<file path="src/rtl/tl_tx_fc_gate.sv">
// tl_tx_fc_gate: credit and retry-space gate between the TL TX arbiter and DLL TX.
module tl_tx_fc_gate #(
  parameter int PIPE_DATA_WIDTH = 256,
  parameter int CREDIT_DEPTH    = 12,
  parameter int RETRY_DEPTH_LG2 = 8
) (
  input  logic                       sclk,
  input  logic                       srst,
  input  logic                       tlp_valid_i,
  output logic                       tlp_ready_o,
  input  logic [PIPE_DATA_WIDTH-1:0] tlp_data_i,
  input  logic [1:0]                 tlp_type_i,
  input  logic [3:0]                 tlp_dw_i,
  input  logic [3:0]                 tlp_pld_dw_i,
  input  logic [CREDIT_DEPTH-1:0]    ep_cl_p_h_i,
  input  logic [CREDIT_DEPTH-1:0]    ep_cl_p_d_i,
  input  logic [CREDIT_DEPTH-1:0]    ep_cl_np_h_i,
  input  logic [CREDIT_DEPTH-1:0]    ep_cl_cpl_h_i,
  input  logic [CREDIT_DEPTH-1:0]    ep_cl_cpl_d_i,
  input  logic                       ep_cl_en_i,
  input  logic [RETRY_DEPTH_LG2-1:0] retry_buffer_leftover_cnt_i,
  output logic [PIPE_DATA_WIDTH-1:0] tl2dll_data_o,
  output logic [2:0]                 tl2dll_en_o,
  output logic                       fc_init_done_o,
  output logic                       stall_credit_o
);
  typedef enum logic {FC_WAIT, RUN} state_t;
  // Credit field slots: 0 P_H, 1 P_D, 2 NP_H, 3 CPL_H, 4 CPL_D.
  state_t                      state, state_nxt;
  logic [CREDIT_DEPTH-1:0]     cl [5];
  logic [CREDIT_DEPTH-1:0]     cc [5];
  logic [CREDIT_DEPTH-1:0]     lim_in [5];
  logic [4:0]                  inf;
  logic                        hold_full, run, accept, issue, h_ok, d_ok, retry_ok;
  logic [PIPE_DATA_WIDTH-1:0]  hold_data;
  logic [1:0]                  hold_type;
  logic [3:0]                  hold_dw, hold_pld;
  logic [4:0]                  pld_sum;
  logic [CREDIT_DEPTH-1:0]     need_d;
  logic [2:0]                  h_idx, d_idx;

  function automatic logic passes(input logic [CREDIT_DEPTH-1:0] lim, input logic [CREDIT_DEPTH-1:0] used,
                                  input logic [CREDIT_DEPTH-1:0] need, input logic is_inf);
    logic [CREDIT_DEPTH-1:0] diff;
    diff = lim - (used + need);
    return is_inf || !diff[CREDIT_DEPTH-1];
  endfunction

  assign lim_in = '{ep_cl_p_h_i, ep_cl_p_d_i, ep_cl_np_h_i, ep_cl_cpl_h_i, ep_cl_cpl_d_i};

  always_ff @(posedge sclk)
    state <= srst ? FC_WAIT : state_nxt;

  always_comb
    state_nxt = (state == FC_WAIT && ep_cl_en_i) ? RUN : state;

  always_comb begin
    run            = state == RUN;
    tlp_ready_o    = run && !hold_full;
    fc_init_done_o = run;
    stall_credit_o = hold_full && !issue;
  end

  always_comb begin
    h_idx    = hold_type == 2'd0 ? 3'd0 : hold_type == 2'd1 ? 3'd2 : 3'd3;
    d_idx    = hold_type == 2'd0 ? 3'd1 : 3'd4;
    pld_sum  = {1'b0, hold_pld} + 5'd3;
    need_d   = CREDIT_DEPTH'(pld_sum[4:2]);
    h_ok     = passes(cl[h_idx], cc[h_idx], CREDIT_DEPTH'(1), inf[h_idx]);
    d_ok     = hold_type == 2'd1 || passes(cl[d_idx], cc[d_idx], need_d, inf[d_idx]);
    retry_ok = retry_buffer_leftover_cnt_i >= RETRY_DEPTH_LG2'(hold_dw);
    issue    = hold_full && h_ok && d_ok && retry_ok;
    accept   = tlp_valid_i && tlp_ready_o;
  end

  always_ff @(posedge sclk) begin
    if (srst) begin
      for (int i = 0; i < 5; i++) begin
        cl[i] <= '0;
        cc[i] <= '0;
      end
      inf           <= '0;
      hold_full     <= 1'b0;
      hold_data     <= '0;
      hold_type     <= '0;
      hold_dw       <= '0;
      hold_pld      <= '0;
      tl2dll_data_o <= '0;
      tl2dll_en_o   <= '0;
    end else begin
      // The first limit set defines which fields are infinite for the whole link-up.
      if (ep_cl_en_i)
        for (int i = 0; i < 5; i++) begin
          if (!run || !inf[i]) cl[i] <= lim_in[i];
          if (!run) inf[i] <= lim_in[i] == '0;
        end
      tl2dll_en_o <= issue ? 3'(3'd1 << hold_type) : 3'd0;
      if (issue) begin
        tl2dll_data_o <= hold_data;
        cc[h_idx]     <= cc[h_idx] + CREDIT_DEPTH'(1);
        if (hold_type != 2'd1) cc[d_idx] <= cc[d_idx] + need_d;
        hold_full     <= 1'b0;
      end
      if (accept) begin
        hold_full <= tlp_type_i != 2'd3;
        hold_data <= tlp_data_i;
        hold_type <= tlp_type_i;
        hold_dw   <= tlp_dw_i;
        hold_pld  <= tlp_pld_dw_i;
      end
    end
  end
endmodule

</file>
<file path="config.mk">
export PLATFORM = asap7
export DESIGN_NAME = tl_tx_fc_gate
export DESIGN_NICKNAME = d
export VERILOG_FILES = /design/src/rtl/tl_tx_fc_gate.sv
export SDC_FILE = /design/constraint.sdc
export NUM_CORES = 1
export LEC_CHECK = 0
export BUFFER_PORTS_ARGS = -buffer_cell BUFx2_ASAP7_75t_R
export CORE_MARGIN = 1.2
export CORE_UTILIZATION = 56
export CORNER = TC
export DETAILED_ROUTE_END_ITERATION = 16
export PLACE_DENSITY_LB_ADDON = 0.12
export SLEW_MARGIN = 25
export SYNTH_ARGS = -nofsm -noshare
export SYNTH_HDL_FRONTEND = slang
export SYNTH_SLANG_ARGS = --single-unit
</file>
<file path="constraint.sdc">
# times in ps, capacitances in fF
create_clock -name sclk -period 710 [get_ports sclk]
set_input_delay 35.5 -clock sclk [delete_from_list [all_inputs] [get_ports sclk]]
set_output_delay 35.5 -clock sclk [all_outputs]
set_load 5 [all_outputs]
</file>
==> results.json, run 1 <==
{
  "status": "finished clean",
  "ys_seq_area_frac": 0.480,
  "worst_path_largest_cell_delay_ps": 72,
  "gr-usage-all-layers": 0.138,
  "die_h_um": 29.0,
  "cp-start-kind": "flop",
  "portBuffers": 599,
  "drtAntennaViolNets": 0,
  "routed_wl_mm": 10.0,
  "crit_arrival_ps": 651,
  "power.leakage_nw": 494,
  "synth-async-reset-ratio": 0,
  "cts_max_level": 2,
  "syn_nets": 3257,
  "synth_seq_cells": 652,
  "crit_path_cell_trace": "BUFx3 -> BUFx3 -> NAND2x1 -> OA21x2 -> AO21x1 -> AND5x2 -> AND5x1 -> XNOR2x2 -> XOR2x1 -> AND4x1 -> OA211x2 -> AO211x2 -> OR3x2 -> AND2x2 -> BUFx2",
  "min_path_type": "in -> reg",
  "worstPathRequired_ps": 675,
  "max_slew.worst_pin.slew_ps": 301,
  "dp_hpwl_mm": 6.52,
  "drtPass1Iterations": 5,
  "crit_top_cell": "BUFx3",
  "cap_viol_max_count": 0,
  "end_kind": "output port",
  "numClockSinks": 652,
  "synthCells": 2918,
  "synth_comb_area_leader": "compound AO/OA/AOI/OAI gates",
  "die_area_um2": 841,
  "finalSetupTns_ps": 0,
  "setup_violations": 0,
  "clkTransAtPathRegs_ps": 19,
  "vdd_drop_max_uv": 4380,
  "synthTopCellsByCount": "652 x DFFHQNx1, 569 x NAND2x1, 561 x OA211x2",
  "clk_latency_ps": 98,
  "synth_xor_area_frac": 0.0122,
  "io_pins": 600,
  "grt.overflow.total": 0,
  "antenna_cells": 0,
  "cts-root-buf": "BUFx8",
  "yosysUniqueCellTypes": 42,
  "finalHoldViolations": 0,
  "power_w": 0.00264,
  "finalCritPeriodShare": 0.968,
  "grt_pass1_wl_mm": 15.2,
  "fin_nets": 4478,
  "synth_top_flop_cell": "DFFHQNx1",
  "grt_pass1_vias": 29285,
  "crit_slowest_cell": "DFFHQNx2",
  "fin_crit_ps": 687,
  "drc": 0,
  "synth_area_leaders": "DFFHQNx1 48%, OA211x2 17%, NAND2x1 13%",
  "synthAdderAreaFrac": 0.00184,
  "synth_compound_area_frac": 0.229,
  "synth-warning-count": 3,
  "synthSimpleGateAreaFrac": 0.189,
  "layout-drive-gt1-share": 0.521,
  "cts_buffers": 36,
  "cp_max_fo": 6,
  "drt-initial-drc-count": 990,
  "yosysTopAreaCell": "DFFHQNx1",
  "num_rows": 97,
  "routabilityCongestion": 0.577,
  "avgSynthCellArea_um2": 0.136,
  "fin_skew_ps": 12.4,
  "grt_max_degree": 172,
  "fp.dieW_um": 29.0,
  "routed_via_density": 7.22,
  "syn_area_um2": 396,
  "areaGrowthSynthToFinish_pct": 28.3,
  "start_util": 0.570,
  "cts_tree": "done",
  "wl_per_cell_um": 2.28,
  "cts_buffer_depth": 3,
  "design.core.area_um2": 694,
  "slew_headroom": 0.0603,
  "vias": 31790,
  "grt_setup_unrepaired": "false",
  "yosysTopAreaCellShare": 0.480,
  "maxSlewViolCount": 0,
  "fmax_mhz": 1460,
  "crit_type": "reg -> out",
  "power_density_nw_per_um2": 5200,
  "yosys.cell_count.top_type": "DFFHQNx1"
}
[what timing repair did]
action | CTS | global route
hold buffers | 727 | 44
endpoints found under the hold margin | 333 | 35
setup buffers | 2 | 6
resized for setup | 5 | 8
setup endpoints to repair | 1 | 1
pin swaps | 0 | 2
[kinds of logic after synthesis]
| group | count (synthesis) |
|---|---|
| and+or+nand+nor | 838 |
| buffers and inverters | 593 |
| adders and majority gates | 5 |
| AOI/OAI and AO/OA | 800 |
| xor gates and xnor gates | 30 |
| DFF | 652 |
[final cells by class]
cell class,count,area (µm²)
sequential,652,190
inverter,358,15.7
clock inverter,3,0.569
fill,3115,186
timing repair buffer,1418,108
multi-input combinational,1673,171
tap,243,7.09
clock buffer,59,14.9
[registers in the layout (all words and copies together), names as in the netlist]
register        flops
tl2dll_data_o     256
fc_init_done_o      1
hold_type           2
cc                 60
tl2dll_en_o         3
hold_full           1
hold_pld            4
cl                 60
inf                 5
hold_dw             4
hold_data         256
[per-stage QoR]
stage / util / hold WS [ps] / cells / worst slack (ps) / cell area, µm²
final: 0.731 / 3.06 / 4406 / 23.1 / 508
after global routing: 0.731 / -0.0549 / 4406 / 2.24 / 508
after CTS: 0.723 / -27.8 / 4351 / 1.99 / 502
after detailed placement: 0.624 / 58.9 / 3560 / 56.8 / 433
after global placement: 0.623 / 57.6 / 3559 / 61.7 / 433
after floorplan: - / 53.4 / 2918 / 140 / 396
[final timing paths]
| path | slack (ps) | cells past startpoint | startpoint | end |
|---|---|---|---|---|
| worst max-delay path | 23 | 15 | hold_type[0] | stall_credit_o |
| worst min-delay path | 3 | 4 | tlp_data_i[108] | hold_data[108] |
| worst max register to register | 34 | 17 | hold_type[0] | tl2dll_data_o[61] |
| worst min register to register | 59 | 1 | cc[3][1] | cc[3][1] |
[critical path: cells and delay by family (launching register included)]
family / cells / cell delay, ps
AO/OA/AOI/OAI: 4 / 114
flip-flops: 1 / 72
XOR/XNOR: 2 / 76
buffers and inverters: 3 / 89
AND/OR/NAND/NOR: 6 / 201
[metal layers]
layer	track usage	vias up	wire, µm
M5	0.0407	10	508
M3	0.277	2294	4750
M6	0.00124	0	14
M4	0.0605	443	1390
M2	0.296	16768	3370
M7	0	-	0
M1	-	12275	-
[layout by cell type (no fill, tap or decap), drive strengths merged, types with 8 or more instances in the layout]
master     n
XNOR2     21
OR5       13
OR4       13
INV      360
AOI21     30
AND2      31
XOR2       9
AO21     148
AOI211    13
NAND2    570
OR2       25
AND3     123
DFFHQN   652
AND4      14
NOR2      21
OA21      18
OAI21      8
OR3       22
OA211    561
BUF     1477
[power breakdown]
part | switching (W) | internal [W] | total [W]
registers | 0.0000419 | 0.00121 | 0.00125
clock network | 0.000378 | 0.000440 | 0.000818
logic | 0.000296 | 0.000274 | 0.000571
(Power assumes the default switching activity.)
==> inputs of run 2 (changes only) <==
--- a/config.mk
+++ b/config.mk
@@ -7,9 +7,11 @@
 export LEC_CHECK = 0
 export BUFFER_PORTS_ARGS = -buffer_cell BUFx2_ASAP7_75t_R
 export CORE_MARGIN = 1.2
-export CORE_UTILIZATION = 56
+export CORE_UTILIZATION = 58
 export CORNER = TC
+export CTS_BUF_LIST = BUFx8_ASAP7_75t_R
 export DETAILED_ROUTE_END_ITERATION = 16
+export HOLD_SLACK_MARGIN = 15.0
 export PLACE_DENSITY_LB_ADDON = 0.12
 export SLEW_MARGIN = 25
 export SYNTH_ARGS = -nofsm -noshare
==> run 2 against run 1 <==
Worst setup slack gained 0.61 ps. Combinational power rose by 3%. Non-clock buffer count increased by 215. Largest power group unchanged. Total power is 3.9% higher. Critical path depth is the same. Via count increased by 5.0%. Highest routed layer unchanged. Fmax hardly changed. Utilization is 4.6 points higher. Clock skew fell by 5.9 ps.
==> results.json, run 2 (synthesis results as in run 1) <==
{
  "finalHoldViolations": 0,
  "fin_nets": 4735,
  "worst_path_largest_cell_delay_ps": 62,
  "drc": 0,
  "fin_crit_ps": 686,
  "clkTransAtPathRegs_ps": 15,
  "grt_max_degree": 206,
  "dp_hpwl_mm": 6.51,
  "routed_via_density": 7.11,
  "grt.overflow.total": 0,
  "fillers": 2832,
  "swShare": 0.270,
  "grt_pass1_wl_mm": 15.3,
  "p_sw_w": 0.000741,
  "power.leakage_nw": 514,
  "route.m3.wl_mm": 5.00,
  "clkPwrFrac": 0.328,
  "routed_wl_mm": 10.5,
  "seqPwrFrac": 0.457,
  "crit_type": "reg -> out",
  "final_cell_mix": "1,580 x BUFx2, 650 x DFFHQNx1, 569 x NAND2x1",
  "drt-initial-drc-count": 827,
  "vias": 33381,
  "max_slew.worst_pin.slew_ps": 254,
  "areaGrowthSynthToFinish_pct": 32.8,
  "crit_arrival_ps": 651,
  "setup_violations": 0,
  "slew_headroom": 0.205,
  "fp.dieW_um": 28.5,
  "die_area_um2": 814,
  "maxSlewViolCount": 0,
  "crit_top_cell": "AO21x1",
  "fin_skew_ps": 6.59,
  "hold_slack_ps": 21.1,
  "cts_max_level": 3,
  "power_density_nw_per_um2": 5220,
  "crit_slowest_cell": "DFFHQNx2",
  "worstPathRequired_ps": 675,
  "wl_per_cell_um": 2.24,
  "antenna_cells": 0,
  "cap_viol_max_count": 0,
  "grt_pass1_vias": 29552,
  "gr-usage-all-layers": 0.142,
  "worst_slack_ps": 23.7,
  "cts_buffer_depth": 3,
  "reg_top3": "hold_data: 256 flops, tl2dll_data_o: 256 flops",
  "layout-drive-gt1-share": 0.548,
  "num_rows": 96,
  "end_kind": "output port",
  "min_path_type": "in -> reg",
  "vdd_drop_max_uv": 2680,
  "fmax_mhz": 1460,
  "clk_latency_ps": 93,
  "portBuffers": 599,
  "wl_m4_mm": 1.53,
  "finalCritPeriodShare": 0.967,
  "finalSetupTns_ps": 0,
  "numClockSinks": 652,
  "cts_tree": "done",
  "die_h_um": 28.5,
  "p_int_w": 0.00200,
  "io_pins": 600,
  "routabilityCongestion": 0.585,
  "cts-root-buf": "BUFx8",
  "start_util": 0.586,
  "crit_path_cell_trace": "BUFx10 -> NAND2x2 -> BUFx6f -> AO21x1 -> OR4x1 -> OR3x1 -> OA21x2 -> OR4x1 -> AO21x1 -> AO211x2 -> AO21x1 -> AO31x2 -> OR3x2 -> AND2x2 -> BUFx2",
  "cp-start-kind": "flop",
  "routed.top_layer": "M6",
  "cp_max_fo": 59,
  "design.core.area_um2": 676,
  "m2Wirelength_mm": 3.45,
  "status": "finished clean",
  "drtPass1Iterations": 4,
  "place_ws_ps": 61.6,
  "grt_setup_unrepaired": "false",
  "power_w": 0.00275,
  "power_frac_comb": 0.215,
  "cts_buffers": 78,
  "final_common_cell": "BUFx2",
  "drtAntennaViolNets": 0
}
run 2: per-layer routing:
layer / up-vias / global-route usage
M7: - / 0
M6: 0 / 0
M5: 4 / 0.0515
M4: 474 / 0.0644
M3: 2682 / 0.276
M2: 17400 / 0.307
M1: 12821 / -
run 2: final timing paths:
check / endpoint / cells after the start / start / slack, ps
worst max register to register: tl2dll_data_o[186] / 17 / hold_type[1] / 53
worst max-delay path: stall_credit_o / 15 / hold_type[1] / 24
worst min-delay path: inf[3] / 5 / ep_cl_cpl_h_i[6] / 21
worst min register to register: cc[0][1] / 1 / cc[0][1] / 59
run 2: worst max-delay path: cells and delay by family, from the launching register on:
family | cells | cell delay (ps)
buffers and inverters | 3 | 94
AND/OR/NAND/NOR | 6 | 224
flip-flops | 1 | 61
AO/OA/AOI/OAI | 6 | 163
run 2: cell type report:
cell class | count | area (µm²) | share of cell area
Clock buffer | 104 | 18.2 | 0.0346
Clock inverter | 31 | 1.98 | 0.00377
Inverter | 358 | 15.7 | 0.0299
Multi-Input combinational cell | 1673 | 171 | 0.326
Sequential cell | 652 | 190 | 0.362
Tap cell | 241 | 7.03 | 0.0134
Timing Repair Buffer | 1633 | 122 | 0.231
run 2: repair_timing:
item                                    CTS  global route
gates resized for setup                   0             3
endpoints found under the setup margin    0             1
endpoints found under the hold margin   333            86
hold buffers                            741           240
setup buffers                             0             9
run 2: metrics by stage:
| step | instance area [µm²] | std cells | util |
|---|---|---|---|
| 2_1_floorplan | 396 | 2918 | - |
| 3_3_place_gp | 433 | 3565 | 0.640 |
| 3_5_place_dp | 433 | 3565 | 0.640 |
| 4_1_cts | 507 | 4441 | 0.750 |
| 5_1_grt | 526 | 4692 | 0.778 |
| 6_report | 526 | 4692 | 0.778 |
run 2: power groups by stage:
| stage | clock network, W | registers [W] | logic (W) |
|---|---|---|---|
| after detailed placement | 0 | 0.00129 | 0.000480 |
| after global routing | 0.000938 | 0.00126 | 0.000612 |
| after floorplan | 0 | 0.00128 | 0.000380 |
| after global placement | 0 | 0.00129 | 0.000476 |
| final | 0.000900 | 0.00126 | 0.000590 |
| after CTS | 0.000898 | 0.00126 | 0.000556 |
==> inputs of run 3 (changes only) <==
--- a/config.mk
+++ b/config.mk
@@ -13,6 +13,7 @@
 export DETAILED_ROUTE_END_ITERATION = 16
 export HOLD_SLACK_MARGIN = 15.0
 export PLACE_DENSITY_LB_ADDON = 0.12
+export SKIP_LAST_GASP = 1
 export SLEW_MARGIN = 25
 export SYNTH_ARGS = -nofsm -noshare
 export SYNTH_HDL_FRONTEND = slang
==> constraint.sdc (replaced) <==
# times in ps, capacitances in fF
create_clock -name sclk -period 710 [get_ports sclk]
set_input_delay 35.5 -clock sclk [delete_from_list [all_inputs] [get_ports sclk]]
set_output_delay 35.5 -clock sclk [all_outputs]
set_load 10 [all_outputs]
==> run 3 against run 2 <==
Wire length rose by 0.33%. Clock skew increased by 0.49 ps. Largest power group unchanged. Non-clock buffer count fell by 4. Sequential power is essentially flat. Combinational power grew 12%.
==> results.json, run 3 (synthesis results as in run 1) <==
{
  "status": "finished clean",
  "cts_buffer_depth": 3,
  "reg_top3": "hold_data: 256 flops, tl2dll_data_o: 256 flops",
  "power_density_nw_per_um2": 5250,
  "fin_skew_ps": 7.08,
  "drc": 0,
  "fin_crit_ps": 686,
  "fmax_mhz": 1460,
  "cts-root-buf": "BUFx8",
  "wl_m4_mm": 1.56,
  "final_common_cell": "BUFx2",
  "wl_per_cell_um": 2.26,
  "grt_setup_unrepaired": "false",
  "maxSlewViolCount": 0,
  "cts_tree": "done",
  "crit_path_cell_trace": "BUFx10 -> OR2x2 -> AOI22x1 -> AND5x2 -> AND5x1 -> XNOR2x2 -> XOR2x1 -> AND4x1 -> OA211x2 -> AO211x2 -> OR3x1 -> AND2x2 -> BUFx2",
  "routabilityCongestion": 0.585,
  "crit_slowest_cell": "DFFHQNx2",
  "worstPathRequired_ps": 675,
  "portBuffers": 599,
  "design.core.area_um2": 676,
  "routed_wl_mm": 10.6,
  "cp-start-kind": "flop",
  "start_util": 0.586,
  "cp_max_fo": 59,
  "grt.overflow.total": 0,
  "grt_pass1_vias": 29778,
  "drtPass1Iterations": 4,
  "finalSetupTns_ps": 0,
  "layout-drive-gt1-share": 0.544,
  "end_kind": "output port",
  "critPathTopFamily": "simple AND/OR/NAND/NOR gates",
  "fp.dieW_um": 28.5,
  "clkTransAtPathRegs_ps": 16,
  "fillers": 2781,
  "areaGrowthSynthToFinish_pct": 32.0,
  "fin_nets": 4730,
  "critPathBufInv": 2,
  "die_h_um": 28.5,
  "antenna_cells": 0,
  "num_rows": 96,
  "die_area_um2": 814,
  "place_ws_ps": 62.0,
  "max_slew.worst_pin.slew_ps": 276,
  "final_cell_mix": "1,580 x BUFx2, 650 x DFFHQNx1, 569 x NAND2x1",
  "worst_slack_ps": 23.9,
  "finalHoldViolations": 0,
  "gr-usage-all-layers": 0.142,
  "grt_max_degree": 206,
  "finalCritPeriodShare": 0.966,
  "crit_arrival_ps": 651,
  "clk_latency_ps": 91,
  "worst_path_largest_cell_delay_ps": 65,
  "m2Wirelength_mm": 3.40,
  "setup_violations": 0,
  "cap_viol_max_count": 0,
  "vias": 33402,
  "numClockSinks": 652,
  "crit_type": "reg -> out",
  "routed_via_density": 7.14,
  "grt_pass1_wl_mm": 15.4,
  "vdd_drop_max_uv": 2390,
  "cts_buffers": 77,
  "cts_max_level": 3,
  "io_pins": 600,
  "dp_hpwl_mm": 6.54,
  "power.leakage_nw": 510,
  "route.m3.wl_mm": 5.14,
  "min_path_type": "in -> reg",
  "postLayoutCoreUtil": 0.773,
  "drt-initial-drc-count": 764,
  "drtAntennaViolNets": 0,
  "slew_headroom": 0.138
}
-- run 3: cell types whose count changed in the layout (fill, tap and decap cells not counted), sizes merged --
cell,before,now
BUF,1737,1721
CKINVDC,1,0
INV,388,390
-- run 3: through the flow --
step                cell area (µm²)  total power (W)  std cells  hold WS [ps]
floorplan                       396          0.00174       2918          53.4
global placement                433          0.00184       3565          57.7
detailed placement              433          0.00184       3565          59.2
CTS                             505          0.00271       4430         -25.9
global route                    523          0.00281       4677          15.9
finish                          523          0.00275       4677          19.6
-- run 3: metal layers --
layer	share of wire	vias up	track usage
M1	-	12799	-
M2	0.32	17534	0.306
M3	0.49	2609	0.283
M4	0.15	458	0.0647
M5	0.044	2	0.0431
M6	0	0	0
M7	0	-	0
-- run 3: path summary, 6_finish.rpt --
kind | startpoint | end | slack (ps) | cells after the start
worst max-delay path | hold_type[1] | stall_credit_o | 24 | 13
worst min-delay path | ep_cl_cpl_d_i[6] | inf[4] | 20 | 5
worst max register to register | hold_type[1] | tl2dll_data_o[143] | 49 | 15
worst min register to register | cc[0][1] | cc[0][1] | 61 | 1
-- run 3: where the power goes --
group | total (W) | switching (W) | internal [W]
clock network | 0.000827 | 0.000381 | 0.000447
registers | 0.00126 | 0.0000424 | 0.00121
logic | 0.000663 | 0.000376 | 0.000286
total | 0.00275 | 0.000800 | 0.00195
-- run 3: area by class of cell --
| cell class | count | area, µm² | share of cell area |
|---|---|---|---|
| repair buffers | 1629 | 121 | 0.232 |
| well taps | 241 | 7.03 | 0.0134 |
| inverters | 358 | 15.7 | 0.0301 |
| clock inverters | 32 | 1.62 | 0.00310 |
| flip-flops and latches | 652 | 190 | 0.364 |
| clock buffers | 92 | 16.1 | 0.0308 |
| multi-input cells | 1673 | 171 | 0.327 |
-- run 3: what timing repair did --
action,in CTS,in global routing
gates resized for setup,0,1
setup buffers,0,5
hold buffers,741,240
setup endpoints to repair,0,1
hold endpoints to repair,333,86
-- run 3: worst reg2reg max path, stage delays in order (launching register included) --
cell and delay, ps:
DFFHQNx2 65, BUFx10 41, OR2x2 51, AOI22x1 40, AND5x2 55, AND5x1 45
XNOR2x2 46, XNOR2x2 37, AND4x1 30, AO21x1 18, AO211x2 34, NOR3x2 19
BUFx6f 29, BUFx6f 36, NAND2x1 70, OA211x2 32
